--- src/rtl/sort_stream_ctrl_if.sv ---
`timescale 1ns/1ps
// Stream and sorter-side signal bundle for sort_stream_ctrl; master is the controller's view.
interface sort_stream_ctrl_if #(
    parameter int W_DATA = 8,
    parameter int NUM    = 32
);
    logic                    s_valid;
    logic                    s_ready;
    logic [W_DATA-1:0]       s_data;
    logic                    s_last;
    logic                    sort_vld_in;
    logic [NUM*W_DATA-1:0]   sort_din;
    logic                    sort_vld_out;
    logic [NUM*W_DATA-1:0]   sort_dout;
    logic                    m_valid;
    logic                    m_ready;
    logic [W_DATA-1:0]       m_data;
    logic                    m_last;

    modport master (
        input  s_valid, s_data, s_last, sort_vld_out, sort_dout, m_ready,
        output s_ready, sort_vld_in, sort_din, m_valid, m_data, m_last
    );

    modport slave (
        output s_valid, s_data, s_last, sort_vld_out, sort_dout, m_ready,
        input  s_ready, sort_vld_in, sort_din, m_valid, m_data, m_last
    );
endinterface

--- src/rtl/sort_stream_ctrl.sv ---
`timescale 1ns/1ps
// Frame sequencer for the parallel u8 sorter: load+pad, fire, await result, drain real entries (SORT_DESCEND_EN: descending drain).
// Latency: frame_len input beats, FIRE, WAIT for sorter, then one beat/cycle; input stalls from FIRE until the final output beat.
module sort_stream_ctrl #(
    parameter int W_DATA   = 8,
    parameter int NUM      = 32,
    parameter int W_CNT    = 6,
    parameter int SORT_TMO = 16
) (
    input  logic               clk,
    input  logic               rst_n,
    sort_stream_ctrl_if.master bus,
    output logic               busy,
    output logic               err_tmo
);
    localparam int W_IDX = $clog2(NUM);
    localparam int W_TMO = $clog2(SORT_TMO + 1);

    typedef enum logic [1:0] {LOAD, FIRE, WAIT, DRAIN} state_t;

    state_t                     state_q, state_d;
    logic [W_CNT-1:0]           ld_cnt_q, ld_cnt_d;
    logic [W_IDX-1:0]           rd_idx_q, rd_idx_d;
    logic [W_TMO-1:0]           tmo_cnt_q, tmo_cnt_d;
    logic                       err_tmo_q, err_tmo_d;
    logic                       s_ready_q;
    logic [NUM-1:0][W_DATA-1:0] din_q, din_d;
    logic [NUM-1:0][W_DATA-1:0] res_q, res_d;

    logic             s_hs;
    logic             ld_done;
    logic             rd_last;
    logic [W_CNT-1:0] last_cnt;
    logic [W_IDX-1:0] rd_first;
    logic [W_IDX-1:0] rd_next;

    assign s_hs     = bus.s_valid && s_ready_q;
    assign ld_done  = s_hs && (bus.s_last || (ld_cnt_q == W_CNT'(NUM - 1)));
    assign last_cnt = ld_cnt_q - W_CNT'(1);

`ifdef SORT_DESCEND_EN
    assign rd_first = W_IDX'(last_cnt);
    assign rd_last  = (rd_idx_q == '0);
    assign rd_next  = rd_idx_q - W_IDX'(1);
`else
    assign rd_first = '0;
    assign rd_last  = (W_CNT'(rd_idx_q) == last_cnt);
    assign rd_next  = rd_idx_q + W_IDX'(1);
`endif

    always_comb begin
        state_d   = state_q;
        ld_cnt_d  = ld_cnt_q;
        rd_idx_d  = rd_idx_q;
        tmo_cnt_d = tmo_cnt_q;
        err_tmo_d = err_tmo_q;
        din_d     = din_q;
        res_d     = res_q;
        case (state_q)
            LOAD: begin
                if (s_hs) begin
                    din_d[ld_cnt_q[W_IDX-1:0]] = bus.s_data;
                    ld_cnt_d = ld_cnt_q + W_CNT'(1);
                end
                // Pads are written as all-ones on the closing beat so they sort above every real entry.
                if (ld_done) begin
                    for (int i = 0; i < NUM; i++) begin
                        if (W_CNT'(i) > ld_cnt_q) din_d[i] = '1;
                    end
                    state_d = FIRE;
                end
            end
            FIRE: begin
                tmo_cnt_d = '0;
                state_d   = WAIT;
            end
            WAIT: begin
                if (bus.sort_vld_out) begin
                    res_d    = bus.sort_dout;
                    rd_idx_d = rd_first;
                    state_d  = DRAIN;
                end else if (tmo_cnt_q == W_TMO'(SORT_TMO - 1)) begin
                    err_tmo_d = 1'b1;
                    ld_cnt_d  = '0;
                    state_d   = LOAD;
                end else begin
                    tmo_cnt_d = tmo_cnt_q + W_TMO'(1);
                end
            end
            DRAIN: begin
                if (bus.m_ready) begin
                    if (rd_last) begin
                        ld_cnt_d = '0;
                        state_d  = LOAD;
                    end else begin
                        rd_idx_d = rd_next;
                    end
                end
            end
            default: state_d = LOAD;
        endcase
    end

    always_ff @(posedge clk or negedge rst_n) begin
        if (!rst_n) begin
            state_q   <= LOAD;
            ld_cnt_q  <= '0;
            rd_idx_q  <= '0;
            tmo_cnt_q <= '0;
            err_tmo_q <= 1'b0;
            s_ready_q <= 1'b0;
            din_q     <= '0;
        end else begin
            state_q   <= state_d;
            ld_cnt_q  <= ld_cnt_d;
            rd_idx_q  <= rd_idx_d;
            tmo_cnt_q <= tmo_cnt_d;
            err_tmo_q <= err_tmo_d;
            s_ready_q <= (state_d == LOAD);
            din_q     <= din_d;
        end
    end

    // Result storage is only observed in DRAIN, which always follows a capture.
    always_ff @(posedge clk) begin
        res_q <= res_d;
    end

    assign bus.s_ready     = s_ready_q;
    assign bus.sort_vld_in = (state_q == FIRE);
    assign bus.sort_din    = din_q;
    assign bus.m_valid     = (state_q == DRAIN);
    assign bus.m_data      = (state_q == DRAIN) ? res_q[rd_idx_q] : '0;
    assign bus.m_last      = (state_q == DRAIN) && rd_last;
    assign busy            = !((state_q == LOAD) && (ld_cnt_q == '0));
    assign err_tmo         = err_tmo_q;
endmodule

--- src/flat_wrapper.sv ---
// flat-port wrapper written by rule: the top's interface ports become plain ports
module sort_stream_ctrl_flat 
#(
    parameter int W_DATA   = 8,
    parameter int NUM      = 32,
    parameter int W_CNT    = 6,
    parameter int SORT_TMO = 16
)
  (clk, rst_n, busy, err_tmo, bus_s_valid, bus_s_data, bus_s_last, bus_sort_vld_out, bus_sort_dout, bus_m_ready, bus_s_ready, bus_sort_vld_in, bus_sort_din, bus_m_valid, bus_m_data, bus_m_last);
  sort_stream_ctrl_if #(.W_DATA(W_DATA), .NUM(NUM)) bus_i ();
  input  logic clk;
  input  logic rst_n;
  output logic busy;
  output logic err_tmo;
  input wire logic [$bits(bus_i.s_valid)-1:0] bus_s_valid;
  input wire logic [$bits(bus_i.s_data)-1:0] bus_s_data;
  input wire logic [$bits(bus_i.s_last)-1:0] bus_s_last;
  input wire logic [$bits(bus_i.sort_vld_out)-1:0] bus_sort_vld_out;
  input wire logic [$bits(bus_i.sort_dout)-1:0] bus_sort_dout;
  input wire logic [$bits(bus_i.m_ready)-1:0] bus_m_ready;
  output wire logic [$bits(bus_i.s_ready)-1:0] bus_s_ready;
  output wire logic [$bits(bus_i.sort_vld_in)-1:0] bus_sort_vld_in;
  output wire logic [$bits(bus_i.sort_din)-1:0] bus_sort_din;
  output wire logic [$bits(bus_i.m_valid)-1:0] bus_m_valid;
  output wire logic [$bits(bus_i.m_data)-1:0] bus_m_data;
  output wire logic [$bits(bus_i.m_last)-1:0] bus_m_last;
  assign bus_i.s_valid = bus_s_valid;
  assign bus_i.s_data = bus_s_data;
  assign bus_i.s_last = bus_s_last;
  assign bus_i.sort_vld_out = bus_sort_vld_out;
  assign bus_i.sort_dout = bus_sort_dout;
  assign bus_i.m_ready = bus_m_ready;
  assign bus_s_ready = bus_i.s_ready;
  assign bus_sort_vld_in = bus_i.sort_vld_in;
  assign bus_sort_din = bus_i.sort_din;
  assign bus_m_valid = bus_i.m_valid;
  assign bus_m_data = bus_i.m_data;
  assign bus_m_last = bus_i.m_last;
  sort_stream_ctrl #(.W_DATA(W_DATA), .NUM(NUM), .W_CNT(W_CNT), .SORT_TMO(SORT_TMO)) u_core (.clk(clk), .rst_n(rst_n), .bus(bus_i), .busy(busy), .err_tmo(err_tmo));
endmodule
--- config.mk ---
export PLATFORM = ihp-sg13g2
export DESIGN_NAME = sort_stream_ctrl_flat
export DESIGN_NICKNAME = d
export VERILOG_FILES = /design/src/rtl/sort_stream_ctrl_if.sv /design/src/rtl/sort_stream_ctrl.sv /design/src/flat_wrapper.sv
export SDC_FILE = /design/constraint.sdc
export NUM_CORES = 1
export LEC_CHECK = 0
export ABC_AREA = 1
export BUFFER_PORTS_ARGS = -buffer_cell sg13g2_buf_2
export CELL_PAD_IN_SITES_DETAIL_PLACEMENT = 0
export CELL_PAD_IN_SITES_GLOBAL_PLACEMENT = 1
export CORE_MARGIN = 25
export CORE_UTILIZATION = 41
export CTS_BUF_LIST = sg13g2_buf_4 sg13g2_buf_8
export CTS_CLUSTER_DIAMETER = 60
export CTS_CLUSTER_SIZE = 7
export DETAILED_ROUTE_END_ITERATION = 10
export PLACE_DENSITY = 0.77
export SKIP_LAST_GASP = 1
export SLEW_MARGIN = 20
export SYNTH_ARGS = -nofsm -noshare
export SYNTH_HDL_FRONTEND = slang
export SYNTH_SLANG_ARGS = --single-unit
--- constraint.sdc ---
create_clock -name clk -period 1.4 [get_ports clk]
set_input_delay 0 -clock clk [delete_from_list [all_inputs] [get_ports clk]]
set_output_delay 0 -clock clk [all_outputs]
set_load 0.005 [all_outputs]
--- ihp-sg13g2_excerpts/config.mk ---
# Excerpt of ihp-sg13g2/config.mk
# The design's config.mk overrides what is set with ?=.
export DONT_USE_CELLS += \
sg13g2_lgcp_1 \
sg13g2_sighold \
sg13g2_slgcp_1 \
sg13g2_dfrbp_2
export IO_PLACER_V ?= Metal2
export IO_PLACER_H ?= Metal3
export MIN_ROUTING_LAYER    ?= Metal2
export MAX_ROUTING_LAYER    ?= Metal5
--- ihp-sg13g2_excerpts/tech.lef ---
# Excerpt of ihp-sg13g2/lef/sg13g2_tech.lef
LAYER Metal1
  TYPE ROUTING ;
  DIRECTION HORIZONTAL ;
  PITCH 0.42 ;
  WIDTH 0.16 ;
END Metal1
LAYER Metal2
  TYPE ROUTING ;
  DIRECTION VERTICAL ;
  PITCH 0.48 ;
  WIDTH 0.20 ;
END Metal2
LAYER Metal3
  TYPE ROUTING ;
  DIRECTION HORIZONTAL ;
  PITCH 0.42 ;
  WIDTH 0.20 ;
END Metal3
LAYER Metal4
  TYPE ROUTING ;
  DIRECTION VERTICAL ;
  PITCH 0.48 ;
  WIDTH 0.20 ;
END Metal4
LAYER Metal5
  TYPE ROUTING ;
  DIRECTION HORIZONTAL ;
  PITCH 0.42 ;
  WIDTH 0.20 ;
END Metal5
# Excerpt of ihp-sg13g2/lef/sg13g2_stdcell.lef
SITE CoreSite
  CLASS CORE ;
  SIZE 0.48 BY 3.78 ;
END CoreSite
--- ihp-sg13g2_excerpts/setRC.tcl ---
# Excerpt of ihp-sg13g2/setRC.tcl
# Resistance in kohm and capacitance in pF, per um of wire. Final timing uses extracted values instead.
set_layer_rc -layer Metal2 -resistance 2.53519E-03 -capacitance 1.69121E-04
set_layer_rc -layer Metal3 -resistance 1.54329E-03 -capacitance 1.82832E-04
set_layer_rc -layer Metal4 -resistance 6.31424E-04 -capacitance 1.66454E-04
set_layer_rc -layer Metal5 -resistance 6.84051E-04 -capacitance 8.57431E-05
set_wire_rc -signal -resistance 2.07259E-03 -capacitance 1.73072E-04
set_wire_rc -clock -resistance 2.48603E-03 -capacitance 1.44812E-04
--- ihp-sg13g2_excerpts/cells.lib ---
/* An excerpt, not the whole library; the values are those that the flow read. Cells: for some kinds
   of gate, the type with the most total area after synthesis (run 1). Some cells of the worst setup
   path after synthesis (run 1) are included. Some of that path's arcs have their delay table, with
   only the index points near the path's slews and loads. Of an arc's conditions, only those that
   set its delay on the path are kept. The other tables are samples, cut to their first index
   points. Everything else is left out. */
/* ihp-sg13g2/lib/sg13g2_stdcell_typ_1p20V_25C.lib */
library (sg13g2_stdcell_typ_1p20V_25C) {
  delay_model : table_lookup;
  capacitive_load_unit (1,pf);
  leakage_power_unit : "1pW";
  time_unit : "1ns";
  voltage_unit : "1V";
  input_threshold_pct_fall : 50;
  input_threshold_pct_rise : 50;
  nom_temperature : 25;
  nom_voltage : 1.2;
  output_threshold_pct_fall : 50;
  output_threshold_pct_rise : 50;
  slew_lower_threshold_pct_fall : 20;
  slew_lower_threshold_pct_rise : 20;
  slew_upper_threshold_pct_fall : 80;
  slew_upper_threshold_pct_rise : 80;
  operating_conditions (sg13g2_stdcell_typ_1p20V_25C) {
    process : 1;
    temperature : 25;
    voltage : 1.2;
  }
  lu_table_template (TIMING_DELAY_7x7ds1) {
    variable_1 : input_net_transition;
    variable_2 : total_output_net_capacitance;
  }
  power_lut_template (passive_POWER_7x1ds1) {
    variable_1 : input_transition_time;
  }
  cell (sg13g2_a21oi_1) {
    area : 9.072;
    cell_leakage_power : 114.477;
    pin (Y) {
      direction : "output";
      function : "!((A1*A2)+B1)";
      max_capacitance : 0.3;
    }
    pin (A1) {
      direction : "input";
      capacitance : 0.00301392;
      rise_capacitance : 0.00298592;
      fall_capacitance : 0.00304192;
    }
    pin (A2) {
      direction : "input";
      capacitance : 0.00304949;
      rise_capacitance : 0.00309582;
      fall_capacitance : 0.00300316;
    }
    pin (B1) {
      direction : "input";
      capacitance : 0.00287829;
      rise_capacitance : 0.0029488;
      fall_capacitance : 0.00280779;
    }
  }
  cell (sg13g2_a22oi_1) {
    area : 10.8486;
    pin (Y) {
      direction : "output";
      function : "!((A1*A2)+(B1*B2))";
      max_capacitance : 0.3;
      timing () {
        related_pin : "B2";
        timing_sense : negative_unate;
        timing_type : combinational;
        when : "(A1 * !A2)";
        cell_rise (TIMING_DELAY_7x7ds1) {
          index_1 ("0.0186, 0.0966");
          index_2 ("0.001, 0.0234");
          values ( \
            "0.0488768, 0.181292", \
            "0.0767183, 0.216653" \
          );
        }
      }
    }
    pin (A1) {
      direction : "input";
      capacitance : 0.00310361;
      rise_capacitance : 0.00308057;
      fall_capacitance : 0.00312665;
    }
    pin (A2) {
      direction : "input";
      capacitance : 0.00309569;
      rise_capacitance : 0.00314706;
      fall_capacitance : 0.00304433;
    }
    pin (B1) {
      direction : "input";
      capacitance : 0.00303787;
      rise_capacitance : 0.00317505;
      fall_capacitance : 0.0029007;
    }
    pin (B2) {
      direction : "input";
      capacitance : 0.00301539;
      rise_capacitance : 0.00307879;
      fall_capacitance : 0.002952;
    }
  }
  cell (sg13g2_buf_4) {
    area : 14.5152;
    pin (X) {
      direction : "output";
      function : "A";
      max_capacitance : 1.2;
      timing () {
        related_pin : "A";
        timing_sense : positive_unate;
        timing_type : combinational;
        cell_fall (TIMING_DELAY_7x7ds1) {
          index_1 ("0.0186, 0.0966");
          index_2 ("0.001, 0.0936");
          values ( \
            "0.0624446, 0.126646", \
            "0.0998451, 0.165055" \
          );
        }
      }
    }
    pin (A) {
      direction : "input";
      capacitance : 0.00370215;
      rise_capacitance : 0.0038592;
      fall_capacitance : 0.00354511;
    }
  }
  cell (sg13g2_dfrbpq_1) {
    area : 48.9888;
    cell_leakage_power : 510.516;
    pin (Q) {
      direction : "output";
      function : "IQ";
      max_capacitance : 0.3;
      timing () {
        related_pin : "CLK";
        timing_sense : non_unate;
        timing_type : rising_edge;
        cell_rise (TIMING_DELAY_7x7ds1) {
          index_1 ("0.0186, 0.0966");
          index_2 ("0.001, 0.0234");
          values ( \
            "0.156312, 0.221556", \
            "0.193883, 0.259702" \
          );
        }
      }
    }
    pin (CLK) {
      direction : "input";
      capacitance : 0.00276968;
      rise_capacitance : 0.00296935;
      fall_capacitance : 0.00253673;
      internal_power () {
        rise_power (passive_POWER_7x1ds1) {
          index_1 ("0.0186, 0.0966");
          values ( \
            "0.0110468, 0.0106605" \
          );
        }
      }
    }
    pin (D) {
      direction : "input";
      capacitance : 0.00141962;
      rise_capacitance : 0.00140953;
      fall_capacitance : 0.00142972;
    }
    pin (RESET_B) {
      direction : "input";
      capacitance : 0.00508666;
      rise_capacitance : 0.00509659;
      fall_capacitance : 0.00507838;
    }
    ff (IQ,IQN) {
      clear : "RESET_B'";
      clocked_on : "CLK";
      next_state : "D";
    }
  }
  cell (sg13g2_mux2_1) {
    area : 18.144;
    cell_leakage_power : 246.339;
    pin (X) {
      direction : "output";
      function : "(!S*A0)+(S*A1)";
      max_capacitance : 0.3;
    }
    pin (A0) {
      direction : "input";
      capacitance : 0.00278055;
      rise_capacitance : 0.00282301;
      fall_capacitance : 0.00273808;
    }
    pin (A1) {
      direction : "input";
      capacitance : 0.00288461;
      rise_capacitance : 0.0029269;
      fall_capacitance : 0.00284232;
    }
    pin (S) {
      direction : "input";
      capacitance : 0.00505031;
      rise_capacitance : 0.00509659;
      fall_capacitance : 0.00500403;
    }
  }
  cell (sg13g2_nand2_1) {
    area : 7.2576;
    cell_leakage_power : 81.2456;
    pin (Y) {
      direction : "output";
      function : "!(A*B)";
      max_capacitance : 0.3;
    }
    pin (A) {
      direction : "input";
      capacitance : 0.00288593;
      rise_capacitance : 0.00292764;
      fall_capacitance : 0.00284422;
    }
    pin (B) {
      direction : "input";
      capacitance : 0.00297812;
      rise_capacitance : 0.00309603;
      fall_capacitance : 0.0028602;
    }
  }
  cell (sg13g2_nor2_2) {
    area : 10.8864;
    pin (Y) {
      direction : "output";
      function : "!(A+B)";
      max_capacitance : 0.3;
      timing () {
        related_pin : "B";
        timing_sense : negative_unate;
        timing_type : combinational;
        cell_rise (TIMING_DELAY_7x7ds1) {
          index_1 ("0.0186, 0.0966");
          index_2 ("0.001, 0.0234");
          values ( \
            "0.0310609, 0.0993172", \
            "0.0515849, 0.133242" \
          );
        }
      }
    }
    pin (A) {
      direction : "input";
      capacitance : 0.00580332;
      rise_capacitance : 0.0057576;
      fall_capacitance : 0.00584904;
    }
    pin (B) {
      direction : "input";
      capacitance : 0.00560432;
      rise_capacitance : 0.00575112;
      fall_capacitance : 0.00545751;
    }
  }
}
* Word level (Yosys, flattened, before mapping)
Index checks and enable logic that the tools add are counted.
** Word-level totals
- Output and inout port bits :: 270
- Flip-flop bits (word level) :: 532
- Bits of input ports :: 270
** Operators by class
- Bitwise operators :: 1
- $lt $le $gt $ge :: 34
- Reduce and logical (&&, ||, !) cells :: 19
- Mux-type cells :: 58
- Equal/unequal tests :: 14
- Add/sub/neg operators :: 4
** Operator list (count)
- 2-to-1 mux 8 bit :: 34
- bitwise mux 256 bit :: 1
- 2-to-1 mux 256 bit :: 1
- 2-to-1 mux 248 bit :: 1
- greater-than comparator 5 x 6 -> 1 bit, first input constant :: 16
- greater-than comparator 4 x 6 -> 1 bit, first input constant :: 8
- binary-select mux 8 bit (select 5 bit) :: 1
- demux 8 bit (select 5 bit) :: 1
- 2-to-1 mux 6 bit :: 5
- 2-to-1 mux 5 bit :: 5
- greater-than comparator 3 x 6 -> 1 bit, first input constant :: 4
- one-hot mux 5 bit (2 select lines) :: 2
- one-hot mux 6 bit (3 select lines) :: 1
- greater-than comparator 2 x 6 -> 1 bit, first input constant :: 2
- < comparator 5 x 6 -> 1 bit, second input constant :: 2
- adder 5 x 1 -> 5 bit, second input constant :: 2
- 2-to-1 mux 2 bit :: 5
- != test 2 bit, second input constant :: 5
- one-hot mux 2 bit (4 select lines) :: 1
- adder 6 x 1 -> 6 bit, second input constant :: 1
- equality test 5 x 6 -> 1 bit :: 1
- equality test 6 x 5 -> 1 bit, second input constant :: 1
- greater-than comparator 1 x 6 -> 1 bit, first input constant :: 1
- zero test 6 bit :: 1
- other kinds (17) :: 28

* Depth between registers and ports, before layout
Gate-level depths: netlist (run 1).
- Word-level depth :: 8
- Depth in mapped cells :: 15
- Mapped depth without buffers :: 13

* Worst setup path after synthesis (run 1)
Ideal clock, no wire load.
- Kind :: reg2reg
- From :: register u_core.ld_cnt_q[0]
- To :: register u_core.din_q, in the netlist u_core.bus.sort_din[168]
- Cell stages (with the launch flop) :: 15
- Clock period less this slack :: 1.423 ns
- Arrival :: 1.296 ns
- Path slack :: -0.023 ns
- Cells stage by stage :: dfrbpq_1 -> buf_8 -> nand2_2 -> buf_4 -> nor2_2 -> a21o_2 -> nand2_2 -> nor2_2 -> buf_8 -> inv_4 -> a221oi_1 -> buf_8 -> nand3_1 -> buf_4 -> a22oi_1
** On the way
- Cells in the longest elaborated chain, start to end :: 8
- Elaborated cells between the ends (all ways) :: 13
- Classes of those cells :: order compare: 3; eq/ne: 1; mux: 6; reduce/logical: 3
** Ends and longest elaborated chain
- start, declared :: line sort_stream_ctrl.sv:22 : logic [W_CNT-1:0] ld_cnt_q, ld_cnt_d;
- start signal, assigned :: line sort_stream_ctrl.sv:115 : ld_cnt_q <= ld_cnt_d;
- < comparator 5 x 6 -> 1 bit (implied by the code) or greater-or-equal comparator 5 x 1 -> 1 bit (tied branches) :: line sort_stream_ctrl.sv:62 : din_d[ld_cnt_q[W_IDX-1:0]] = bus.s_data;
- logical AND 1 bit (implied by the code) :: line sort_stream_ctrl.sv:62
- 2-to-1 mux 8 bit (implied by the code) :: line sort_stream_ctrl.sv:62
- demux 8 bit (select 5 bit) :: line sort_stream_ctrl.sv:62
- bitwise mux 256 bit :: line sort_stream_ctrl.sv:62
- 2-to-1 mux 256 bit :: line sort_stream_ctrl.sv:61 : if (s_hs) begin
- 2-to-1 mux 8 bit :: line sort_stream_ctrl.sv:68 : if (W_CNT'(i) > ld_cnt_q) din_d[i] = '1;
- 2-to-1 mux 248 bit (*) :: line sort_stream_ctrl.sv:66 : if (ld_done) begin
- end signal, assigned :: line sort_stream_ctrl.sv:120 : din_q <= din_d;
- end, declared :: line sort_stream_ctrl.sv:27 : logic [NUM-1:0][W_DATA-1:0] din_q, din_d;
Mark *: on every way between the ends. The rest lies on a longest branch, timed or not.
A chain may end at the register's enable or synchronous reset.

* Worst setup path in the final report (run 1)
- From :: register u_core.rd_idx_q[2]
- To :: output bus_m_data[6]
** On the way
- Cells in the longest elaborated chain, start to end :: 3
** Ends and longest elaborated chain
- start, declared :: line sort_stream_ctrl.sv:23 : logic [W_IDX-1:0] rd_idx_q, rd_idx_d;
- start signal, assigned :: line sort_stream_ctrl.sv:116 : rd_idx_q <= rd_idx_d;
- binary-select mux 8 bit (select 5 bit) :: line sort_stream_ctrl.sv:133 : assign bus.m_data = (state_q == DRAIN) ? res_q[rd_idx_q] : '0;
- 2-to-1 mux 8 bit (implied by the code) :: line sort_stream_ctrl.sv:133
- 2-to-1 mux 8 bit :: line sort_stream_ctrl.sv:133
- end, declared :: line flat_wrapper.sv:25 : output wire logic [$bits(bus_i.m_data)-1:0] bus_m_data;
No other way between the ends. The select of a mux whose other input is x is not followed.

* The excerpt's cells in the synthesized netlist (run 1)
** Cells by type
- dfrbpq_1 :: count 532, area of all instances 26062.0 um^2
- mux2_1 :: count 214, area of all instances 3882.8 um^2
- a21oi_1 :: count 358, area of all instances 3247.8 um^2
- nand2_1 :: count 389, area of all instances 2823.2 um^2
- a22oi_1 :: count 50, area of all instances 542.4 um^2
- buf_4 :: count 19, area of all instances 275.8 um^2
- nor2_2 :: count 7, area of all instances 76.2 um^2
- types not in the excerpt (27) :: count 1032, area of all instances 8721.8 um^2
- all cells :: count 2601, area of all instances 45632.1 um^2

* Cell delays on the worst setup path before layout (run 1)
Ideal clock, no wire load.
** Launch
- Kind :: reg2reg
- Clock arrival at the launching flip-flop :: 0.0000 ns
** Arc by arc
- dfrbpq_1 :: pins CLK->Q, transitions rise->rise, input slew 0.0000 ns, load 0.0087 pF, arc delay 0.1698 ns, arrival at the output 0.1698 ns
- buf_8 :: pins A->X, transitions rise->rise, input slew 0.0467 ns, load 0.0299 pF, arc delay 0.0809 ns, arrival at the output 0.2506 ns
- nand2_2 :: pins B->Y, transitions rise->fall, input slew 0.0295 ns, load 0.0036 pF, arc delay 0.0425 ns, arrival at the output 0.2932 ns
- buf_4 :: pins A->X, transitions fall->fall, input slew 0.0255 ns, load 0.0326 pF, arc delay 0.0877 ns, arrival at the output 0.3808 ns
- nor2_2 :: pins A->Y, transitions fall->rise, input slew 0.0395 ns, load 0.0118 pF, arc delay 0.0788 ns, arrival at the output 0.4596 ns
- a21o_2 :: pins A1->X, transitions rise->rise, input slew 0.0721 ns, load 0.0086 pF, arc delay 0.1251 ns, arrival at the output 0.5847 ns
- nand2_2 :: pins A->Y, transitions rise->fall, input slew 0.0370 ns, load 0.0142 pF, arc delay 0.0631 ns, arrival at the output 0.6478 ns
- nor2_2 :: pins B->Y, transitions fall->rise, input slew 0.0566 ns, load 0.0087 pF, arc delay 0.0668 ns, arrival at the output 0.7146 ns
- buf_8 :: pins A->X, transitions rise->rise, input slew 0.0599 ns, load 0.0322 pF, arc delay 0.0882 ns, arrival at the output 0.8028 ns
- inv_4 :: pins A->Y, transitions rise->fall, input slew 0.0312 ns, load 0.0083 pF, arc delay 0.0236 ns, arrival at the output 0.8264 ns
- a221oi_1 :: pins C1->Y, transitions fall->rise, input slew 0.0149 ns, load 0.0087 pF, arc delay 0.1169 ns, arrival at the output 0.9433 ns
- buf_8 :: pins A->X, transitions rise->rise, input slew 0.1781 ns, load 0.0341 pF, arc delay 0.1327 ns, arrival at the output 1.0760 ns
- nand3_1 :: pins A->Y, transitions rise->fall, input slew 0.0375 ns, load 0.0036 pF, arc delay 0.0659 ns, arrival at the output 1.1419 ns
- buf_4 :: pins A->X, transitions fall->fall, input slew 0.0572 ns, load 0.0236 pF, arc delay 0.0968 ns, arrival at the output 1.2387 ns
- a22oi_1 :: pins B2->Y, transitions fall->rise, input slew 0.0340 ns, load 0.0014 pF, arc delay 0.0568 ns, arrival at the output 1.2955 ns
** At the end point
- Arrival :: 1.2955 ns
- Data required time :: 1.2726 ns
- Path slack :: -0.0229 ns

==> flow_summary.json, run 1 <==
{
  "status": "complete, but fails checks",
  "failed_checks": "max-fanout violations, negative setup slack",
  "synthDistinctLibCells": 34,
  "maxSlewViolCount": 0,
  "antenna_cells": 0,
  "finalHoldViolCount": 0,
  "numCtsBuffers": 101,
  "cp_common_cell": "buf_8",
  "max_slew.worst_pin.slew_ns": 0.282,
  "die_area_um2": 147000,
  "power_leakage_nw": 3360,
  "core_area_um2": 110000,
  "cp_slowest_stage_delay_ns": 0.22,
  "ys_seq_elements": 532,
  "synth_xor_area_frac": 0.000954,
  "crit_chain": "buf_8, buf_4, buf_8, buf_1, a21o_1, a21oi_1, o21ai_1, nand3_1, a21o_1, a21oi_2, buf_2, buf_8",
  "holdPathStages": 4,
  "cpLargestDelayFamily": "buffers and inverters",
  "path_class": "reg2out",
  "grt_pass1_vias": 23800,
  "start_util": 0.417,
  "cp-end-kind": "output port",
  "path_max_fanout": 8,
  "synth_comb_area_leader": "simple AND/OR/NAND/NOR gates",
  "viasPerCell": 5.78,
  "drtPass1Iterations": 5,
  "cp_num_cells": 12,
  "h-tree-depth": 4,
  "vias": 23600,
  "nWellTaps": 0,
  "ys.warnings.count": 1,
  "stdcell_count": 4092,
  "clockRootBuffer": "buf_8",
  "synth_compound_area_frac": 0.115,
  "syn2layout_area_growth_pct": 40.8,
  "crit_buf_inv": 6,
  "die_h_um": 384,
  "fmax_ghz": 0.591,
  "ant_nets": 0,
  "io_buffer_count": 539,
  "critical_path_required_ns": 1.40,
  "synth_simple_gate_area_frac": 0.166,
  "grt_usage": 0.118,
  "routed_wl_um": 139000,
  "path_clk_slew_ns": 0.03,
  "finClkSkew_ns": 0.0117,
  "final_cell_mix": "640 x buf_2, 525 x dfrbpq_1, 342 x a21oi_1",
  "antenna_found_initial": 2,
  "avgSynthCellArea_um2": 17.5,
  "start_kind": "flop",
  "cts_buffer_depth": 3,
  "max-vdd-ir-drop_v": 0.0272,
  "seq_area_frac_synth": 0.571,
  "std_cell_rows": 87,
  "tritoncts": "done",
  "relSlewSlack": 0.888,
  "cp.arrival_ns": 1.69,
  "drtIter0Drc": 1665,
  "grt_overflow_total": 0,
  "p_total_w": 0.0618,
  "nets": 4326,
  "pre_cts_ws_ns": -0.164,
  "grt_pass1_wl_um": 196000,
  "cap_violations": 0,
  "reg2reg_depth": 13,
  "grt_max_degree": 17,
  "drc": 0,
  "place_hpwl_um": 105000,
  "power.density_nw_per_um2": 962,
  "fin_area_um2": 64200,
  "synth_cells": 2601,
  "netlist_area_um2": 45600,
  "cts.sinks": 532,
  "period_needed_ns": 1.69,
  "hp-class": "in2reg",
  "drive_above_1_share": 0.276,
  "setup_violations": 133,
  "rsz0062_at_grt": "yes",
  "drv_fanout": 1,
  "die_w_um": 384,
  "ys.flop_type": "dfrbpq_1",
  "place_congestion": 0.627,
  "io_pins": 540,
  "finalCritPeriodShare": 1.21,
  "final_common_cell": "buf_2",
  "routedWlPerCell_um": 33.8,
  "clk_latency_ns": 0.39,
  "place_area_um2": 54800,
  "crit_slowest_cell": "dfrbpq_2",
  "muxShareOfSynthArea": 0.0851,
  "fin_ws_ns": -0.292,
  "dpl.cell_count": 3626
}
routing by layer:
metal / up-vias / global-route usage / wire [µm]
Metal4: 12 / 0.00451 / 4620
Metal3: 687 / 0.186 / 60100
Metal2: 11100 / 0.291 / 73700
Metal1: 11800 / - / -
Metal5: - / 0 / 69
synth_stat cells (all sizes together) (17+ instances only):
cell,number,share of area
mux2,214,0.085
nand2b,26,0.0052
nand3,71,0.014
nor2b,217,0.043
inv,136,0.017
buf,230,0.045
nand2,396,0.064
a21oi,359,0.071
a22oi,50,0.012
nor3,18,0.0041
nor2,158,0.026
dfrbpq,532,0.57
o21ai,122,0.024
nor4,17,0.0043
what timing repair did:
item | in CTS | in global routing
pin swaps | 40 | 55
resized for setup | 113 | 248
setup buffers | 39 | 38
endpoints found under the hold margin | 299 | 0
hold buffers | 266 | 0
setup endpoints to repair | 192 | 262
worst paths after layout:
path / end / start / slack, ns
max in group asynchronous: u_core.bus.sort_din[192] / rst_n / 0.50
max: bus_m_data[6] / u_core.rd_idx_q[2] / -0.29
min reg2reg: u_core.tmo_cnt_q[4] / u_core.tmo_cnt_q[4] / 0.27
max reg2reg: u_core.bus.sort_din[115] / u_core.ld_cnt_q[1] / -0.16
min: u_core.bus.sort_din[143] / bus_s_data[7] / 0.06
min in group asynchronous: u_core.bus.sort_din[59] / rst_n / 0.36
per-stage QoR:
step                 util  hold slack (ns)  TNS (ns)
floorplan               -           0.0970    -0.108
global placement    0.500            0.179     -4.17
CTS                 0.574           0.0208     -3.39
global route        0.586          0.00719    -22.24
detailed placement  0.500            0.183    -10.57
finish              0.586           0.0634     -8.62
worst reg2reg max path, stage delays in order, from the launching register on:
cell and delay, ns:
dfrbpq_2 0.20, buf_2 0.08, nand2_2 0.08, nor2_2 0.07
a21o_2 0.12, nand2_2 0.07, nor2_2 0.11, buf_2 0.12
buf_8 0.07, buf_1 0.06, nand3_1 0.12, or2_1 0.19
buf_8 0.11, nand2_2 0.03
registers in the layout, indices dropped and copies added (netlist names):
name / flops
u_core.bus.s_ready: 1
u_core.bus.sort_din: 256
u_core.err_tmo: 1
u_core.ld_cnt_q: 6
u_core.rd_idx_q: 5
u_core.res_q: 256
u_core.state_q: 2
u_core.tmo_cnt_q: 5
cells by family after synthesis:
| logic type | after synthesis |
|---|---|
| AOI/OAI and AO/OA | 557 |
| xor gates and xnor gates | 3 |
| buffers and inverters | 366 |
| DFF | 532 |
| muxes | 214 |
| other | 1 |
| and+or+nand+nor | 928 |
power breakdown:
group / internal [W] / switching [W]
combinational: 0.00954 / 0.00830
clock: 0.00624 / 0.00435
sequential: 0.0303 / 0.00307
area by class of cell:
class	count	area, µm²
multi-input cells	1702	17500
repair buffers	1327	15100
clock buffers	118	2780
flip-flops and latches	532	26100
tie cells	256	1860
inverters	136	818
fillers	5671	45300
clock inverters	21	149
(Power assumes the default switching activity.)
==> inputs of run 2 (changes only) <==
--- a/config.mk
+++ b/config.mk
@@ -15,7 +15,7 @@
 export CTS_CLUSTER_DIAMETER = 60
 export CTS_CLUSTER_SIZE = 7
 export DETAILED_ROUTE_END_ITERATION = 10
-export PLACE_DENSITY = 0.77
+export PLACE_DENSITY = 0.82
 export SKIP_LAST_GASP = 1
 export SLEW_MARGIN = 20
 export SYNTH_ARGS = -nofsm -noshare
==> flow_summary.json, run 2 (synthesis results as in run 1) <==
{
  "final_cell_mix": "657 x buf_2, 524 x dfrbpq_1, 358 x nand2_1",
  "cts.sinks": 532,
  "hp-class": "in2reg",
  "numCtsBuffers": 103,
  "h-tree-depth": 4,
  "tritoncts": "done",
  "routed_wl_um": 137000,
  "p_sw_frac": 0.253,
  "die_w_um": 384,
  "io_buffer_count": 539,
  "cap_violations": 0,
  "nets": 4328,
  "grt_usage": 0.117,
  "grt_pass1_wl_um": 194000,
  "fin_ws_ns": -0.339,
  "clockRootBuffer": "buf_8",
  "std_cell_rows": 87,
  "drv_fanout": 1,
  "core_area_um2": 110000,
  "io_pins": 540,
  "p_total_w": 0.0614,
  "cp-end-kind": "output port",
  "finalCritPeriodShare": 1.24,
  "period_needed_ns": 1.74,
  "status": "complete, but fails checks",
  "die_h_um": 384,
  "clkPwrFrac": 0.172,
  "failed_checks": "max-fanout violations, negative setup slack",
  "p_int_w": 0.0459,
  "grt_pass1_vias": 23700,
  "power_leakage_nw": 3380,
  "seq_power_share": 0.541,
  "cts_buffer_depth": 3,
  "drc": 0,
  "antenna_found_initial": 1,
  "vias": 23300,
  "critical_path_required_ns": 1.40,
  "rsz0062_at_grt": "yes",
  "relSlewSlack": 0.871,
  "cp.arrival_ns": 1.74,
  "pwr-share-comb": 0.287,
  "antenna_cells": 0,
  "max_slew.worst_pin.slew_ns": 0.322,
  "start_util": 0.417,
  "final_common_cell": "buf_2",
  "fin_area_um2": 63700,
  "finalHoldViolCount": 0,
  "ant_nets": 0,
  "power.switching_w": 0.0155,
  "viasPerCell": 5.70,
  "start_kind": "flop",
  "routedWlPerCell_um": 33.5,
  "grt_overflow_total": 0,
  "grt_max_degree": 17,
  "power.density_nw_per_um2": 964,
  "die_area_um2": 147000,
  "clk_latency_ns": 0.40,
  "path_class": "reg2out",
  "place_congestion": 0.637,
  "finClkSkew_ns": 0.0173,
  "syn2layout_area_growth_pct": 39.5,
  "setup_violations": 14,
  "drive_above_1_share": 0.255,
  "place_hpwl_um": 103000,
  "drtIter0Drc": 1540,
  "fmax_ghz": 0.575,
  "max-vdd-ir-drop_v": 0.0128,
  "path_max_fanout": 6,
  "path_clk_slew_ns": 0.03,
  "maxSlewViolCount": 0,
  "place_area_um2": 55100,
  "nWellTaps": 0,
  "drtPass1Iterations": 5
}
run 2: changes by cell type in the layout (fill, tap and decap cells not counted), moves of 7 or more:
cell,change
buf_8,-13
a21oi_1,+7
nand2_1,+88
buf_1,-17
nand2_2,-88
buf_4,+13
a21oi_2,-7
buf_2,+17
run 2: path summary, 6_finish.rpt:
check / start / to / slack [ns] / depth (start not counted)
worst max-delay path: u_core.rd_idx_q[0] / bus_m_data[0] / -0.34 / 12
worst min-delay path: bus_s_last / u_core.bus.sort_din[9] / 0.07 / 5
worst max register to register: u_core.ld_cnt_q[4] / u_core.ld_cnt_q[4] / -0.03 / 13
worst min register to register: u_core.tmo_cnt_q[4] / u_core.tmo_cnt_q[4] / 0.27 / 2
max in group asynchronous: rst_n / u_core.ld_cnt_q[1] / 0.56 / 5
min in group asynchronous: rst_n / u_core.bus.sort_din[100] / 0.34 / 3
run 2: final cells by class:
cell class,count,area [µm²]
Clock inverter,26,192
Timing Repair Buffer,1327,14900
Sequential cell,532,26100
Fill cell,5667,45900
Clock buffer,116,2740
Multi-Input combinational cell,1702,17100
Inverter,136,787
Tie cell,256,1860
run 2: per-stage QoR:
stage	setup WS (ns)	util	std cells	setup TNS (ns)	hold WS [ns]
after floorplan	-0.0134	-	2856	-0.108	0.0970
after global placement	-0.0867	0.503	3640	-0.293	0.175
after detailed placement	-0.0940	0.503	3640	-1.36	0.182
after CTS	-0.386	0.575	4065	-2.67	0.00665
after global routing	-0.510	0.581	4095	-6.06	0.0180
final	-0.339	0.581	4095	-2.52	0.0703
run 2: power groups by stage:
stage / Combinational [W] / Clock, W / Sequential, W
final: 0.0176 / 0.0106 / 0.0332
after global routing: 0.0193 / 0.0112 / 0.0337
after CTS: 0.0172 / 0.0106 / 0.0332
after detailed placement: 0.0161 / 0 / 0.0333
after global placement: 0.0159 / 0 / 0.0332
after floorplan: 0.00925 / 0 / 0.0321
run 2: repair_timing:
action | 4_1_cts | 5_1_grt
endpoints found under the setup margin | 66 | 198
hold buffers | 266 | 1
resized for setup | 96 | 103
endpoints found under the hold margin | 303 | 2
setup buffers | 21 | 31
pin swaps | 35 | 41
run 2: per-layer routing:
layer / up-vias / GRT usage / wire, µm / part of all wire
Metal5: - / 0 / 113 / 0.00082
Metal1: 11800 / - / - / -
Metal2: 10900 / 0.289 / 72200 / 0.53
Metal4: 13 / 0.00269 / 4600 / 0.034
Metal3: 624 / 0.187 / 60200 / 0.44
run 2: worst max-delay path, stage by stage (launching register included):
cell      delay [ns]
dfrbpq_2        0.20
buf_2           0.09
nand2_2         0.07
buf_8           0.10
buf_8           0.08
a21oi_1         0.03
a22oi_1         0.20
nand4_1         0.19
nand2_1         0.06
a21oi_1         0.04
nor3_1          0.09
buf_2           0.11
buf_2           0.09
==> inputs of run 3 (changes only) <==
--- a/config.mk
+++ b/config.mk
@@ -16,6 +16,7 @@
 export CTS_CLUSTER_SIZE = 7
 export DETAILED_ROUTE_END_ITERATION = 10
 export PLACE_DENSITY = 0.82
+export REMOVE_ABC_BUFFERS = 1
 export SKIP_LAST_GASP = 1
 export SLEW_MARGIN = 20
 export SYNTH_ARGS = -nofsm -noshare
==> flow_summary.json, run 3 (synthesis results as in run 1) <==
{
  "syn2layout_area_growth_pct": 40.1,
  "place_congestion": 0.627,
  "power_leakage_nw": 3380,
  "viasPerCell": 5.65,
  "cpLargestDelayFamily": "buffers and inverters",
  "crit_slowest_cell": "dfrbpq_2",
  "routedWlPerCell_um": 32.6,
  "grt_usage": 0.114,
  "final_util": 0.584,
  "grt_overflow_total": 0,
  "cp.arrival_ns": 1.68,
  "relSlewSlack": 0.840,
  "max-vdd-ir-drop_v": 0.0561,
  "multi_input_area_um2": 17100,
  "cp-end-kind": "output port",
  "h-tree-depth": 4,
  "pre_cts_ws_ns": -0.0414,
  "crit_chain": "inv_4, buf_16, buf_2, buf_8, buf_1, o21ai_1, a22oi_1, a22oi_1, buf_2, a21oi_1, buf_2",
  "core_area_um2": 110000,
  "power.density_nw_per_um2": 960,
  "ant_nets": 0,
  "crit_buf_inv": 7,
  "finClkSkew_ns": 0.0151,
  "setup_violations": 23,
  "die_w_um": 384,
  "numCtsBuffers": 102,
  "final_common_cell": "buf_2",
  "tritoncts": "done",
  "clk_latency_ns": 0.39,
  "drc": 0,
  "cap_violations": 0,
  "period_needed_ns": 1.68,
  "rsz0062_at_grt": "yes",
  "finalCritPeriodShare": 1.20,
  "cp_slowest_stage_delay_ns": 0.22,
  "cts.sinks": 532,
  "die_area_um2": 147000,
  "fmax_ghz": 0.597,
  "die_h_um": 384,
  "antenna_found_initial": 0,
  "drtPass1Iterations": 5,
  "path_class": "reg2out",
  "critical_path_required_ns": 1.40,
  "std_cell_rows": 87,
  "vias": 23200,
  "io_pins": 540,
  "final_cell_mix": "634 x buf_2, 523 x dfrbpq_1, 359 x nand2_1",
  "path_clk_slew_ns": 0.03,
  "grt_pass1_wl_um": 191000,
  "routed_wl_um": 134000,
  "clockRootBuffer": "buf_8",
  "start_kind": "flop",
  "io_buffer_count": 539,
  "dpl.cell_count": 3640,
  "fin_ws_ns": -0.276,
  "drv_fanout": 1,
  "fillCellCount": 5656,
  "place_hpwl_um": 99100,
  "antenna_cells": 0,
  "grt_pass1_vias": 23500,
  "nets": 4337,
  "path_max_fanout": 8,
  "max_slew.worst_pin.slew_ns": 0.402,
  "cp_common_cell": "buf_2",
  "start_util": 0.417,
  "stdcell_count": 4105,
  "cts_buffer_depth": 3,
  "nWellTaps": 0,
  "drtIter0Drc": 1339,
  "failed_checks": "max-fanout violations, negative setup slack",
  "maxSlewViolCount": 0,
  "drive_above_1_share": 0.249,
  "hp-class": "in2reg",
  "grt_max_degree": 17,
  "finalHoldViolCount": 0,
  "seq_area_um2": 26100,
  "holdWs_ns": 0.121,
  "status": "complete, but fails checks"
}
## run 3: changes by cell type in the layout (fill, tap and decap cells not counted), sizes merged
cell  change
buf      +13
inv       -3
## run 3: repair_timing
action / CTS / global route
pin swaps: 34 / 39
setup buffers: 22 / 45
hold endpoints to repair: 309 / 0
cloned: 0 / 0
resized for setup: 101 / 107
setup endpoints to repair: 95 / 314
hold buffers: 267 / 0
## run 3: per-stage QoR
stage,TNS [ns],total power (W),area [µm²]
floorplan,-1710.21,0.0381,45400
global placement,-0.0152,0.0489,55100
detailed placement,-0.695,0.0492,55100
CTS,-2.19,0.0608,63100
global route,-8.93,0.0642,63900
finish,-2.01,0.0614,63900
## run 3: cell type report
cell class,count,share of cell area
clock buffers,119,0.0439
multi-input cells,1702,0.268
clock inverters,23,0.00253
flip-flops and latches,532,0.408
inverters,136,0.0128
tie cells,256,0.0291
repair buffers,1337,0.236
## run 3: path summary, 6_finish.rpt
kind / from / endpoint / slack, ns / depth (start not counted)
max in group asynchronous: rst_n / u_core.bus.sort_din[218] / 0.54 / 5
max: u_core.rd_idx_q[2] / bus_m_data[4] / -0.28 / 11
min reg2reg: u_core.tmo_cnt_q[4] / u_core.tmo_cnt_q[4] / 0.27 / 2
min: bus_s_valid / u_core.bus.sort_din[11] / 0.12 / 6
max reg2reg: u_core.ld_cnt_q[4] / u_core.ld_cnt_q[3] / -0.04 / 13
min in group asynchronous: rst_n / u_core.bus.sort_din[62] / 0.39 / 3
## run 3: layer usage
| layer | up-vias | wire, µm | track usage |
|---|---|---|---|
| Metal2 | 10800 | 69800 | 0.279 |
| Metal4 | 8 | 4330 | 0.00360 |
| Metal1 | 11800 | - | - |
| Metal5 | - | 12 | 0 |
| Metal3 | 551 | 59600 | 0.184 |
## run 3: tightest hold or removal path: stages
cell and delay, ns:
buf_2 0.08, nand2_2 0.05, inv_1 0.06, nand4_1 0.05, buf_1 0.16, nand2_1 0.08
## run 3: power breakdown
group	switching, W	total, W	internal [W]
clock network	0.00435	0.0107	0.00630
logic	0.00819	0.0176	0.00941
registers	0.00284	0.0331	0.0303
total	0.0154	0.0614	0.0460
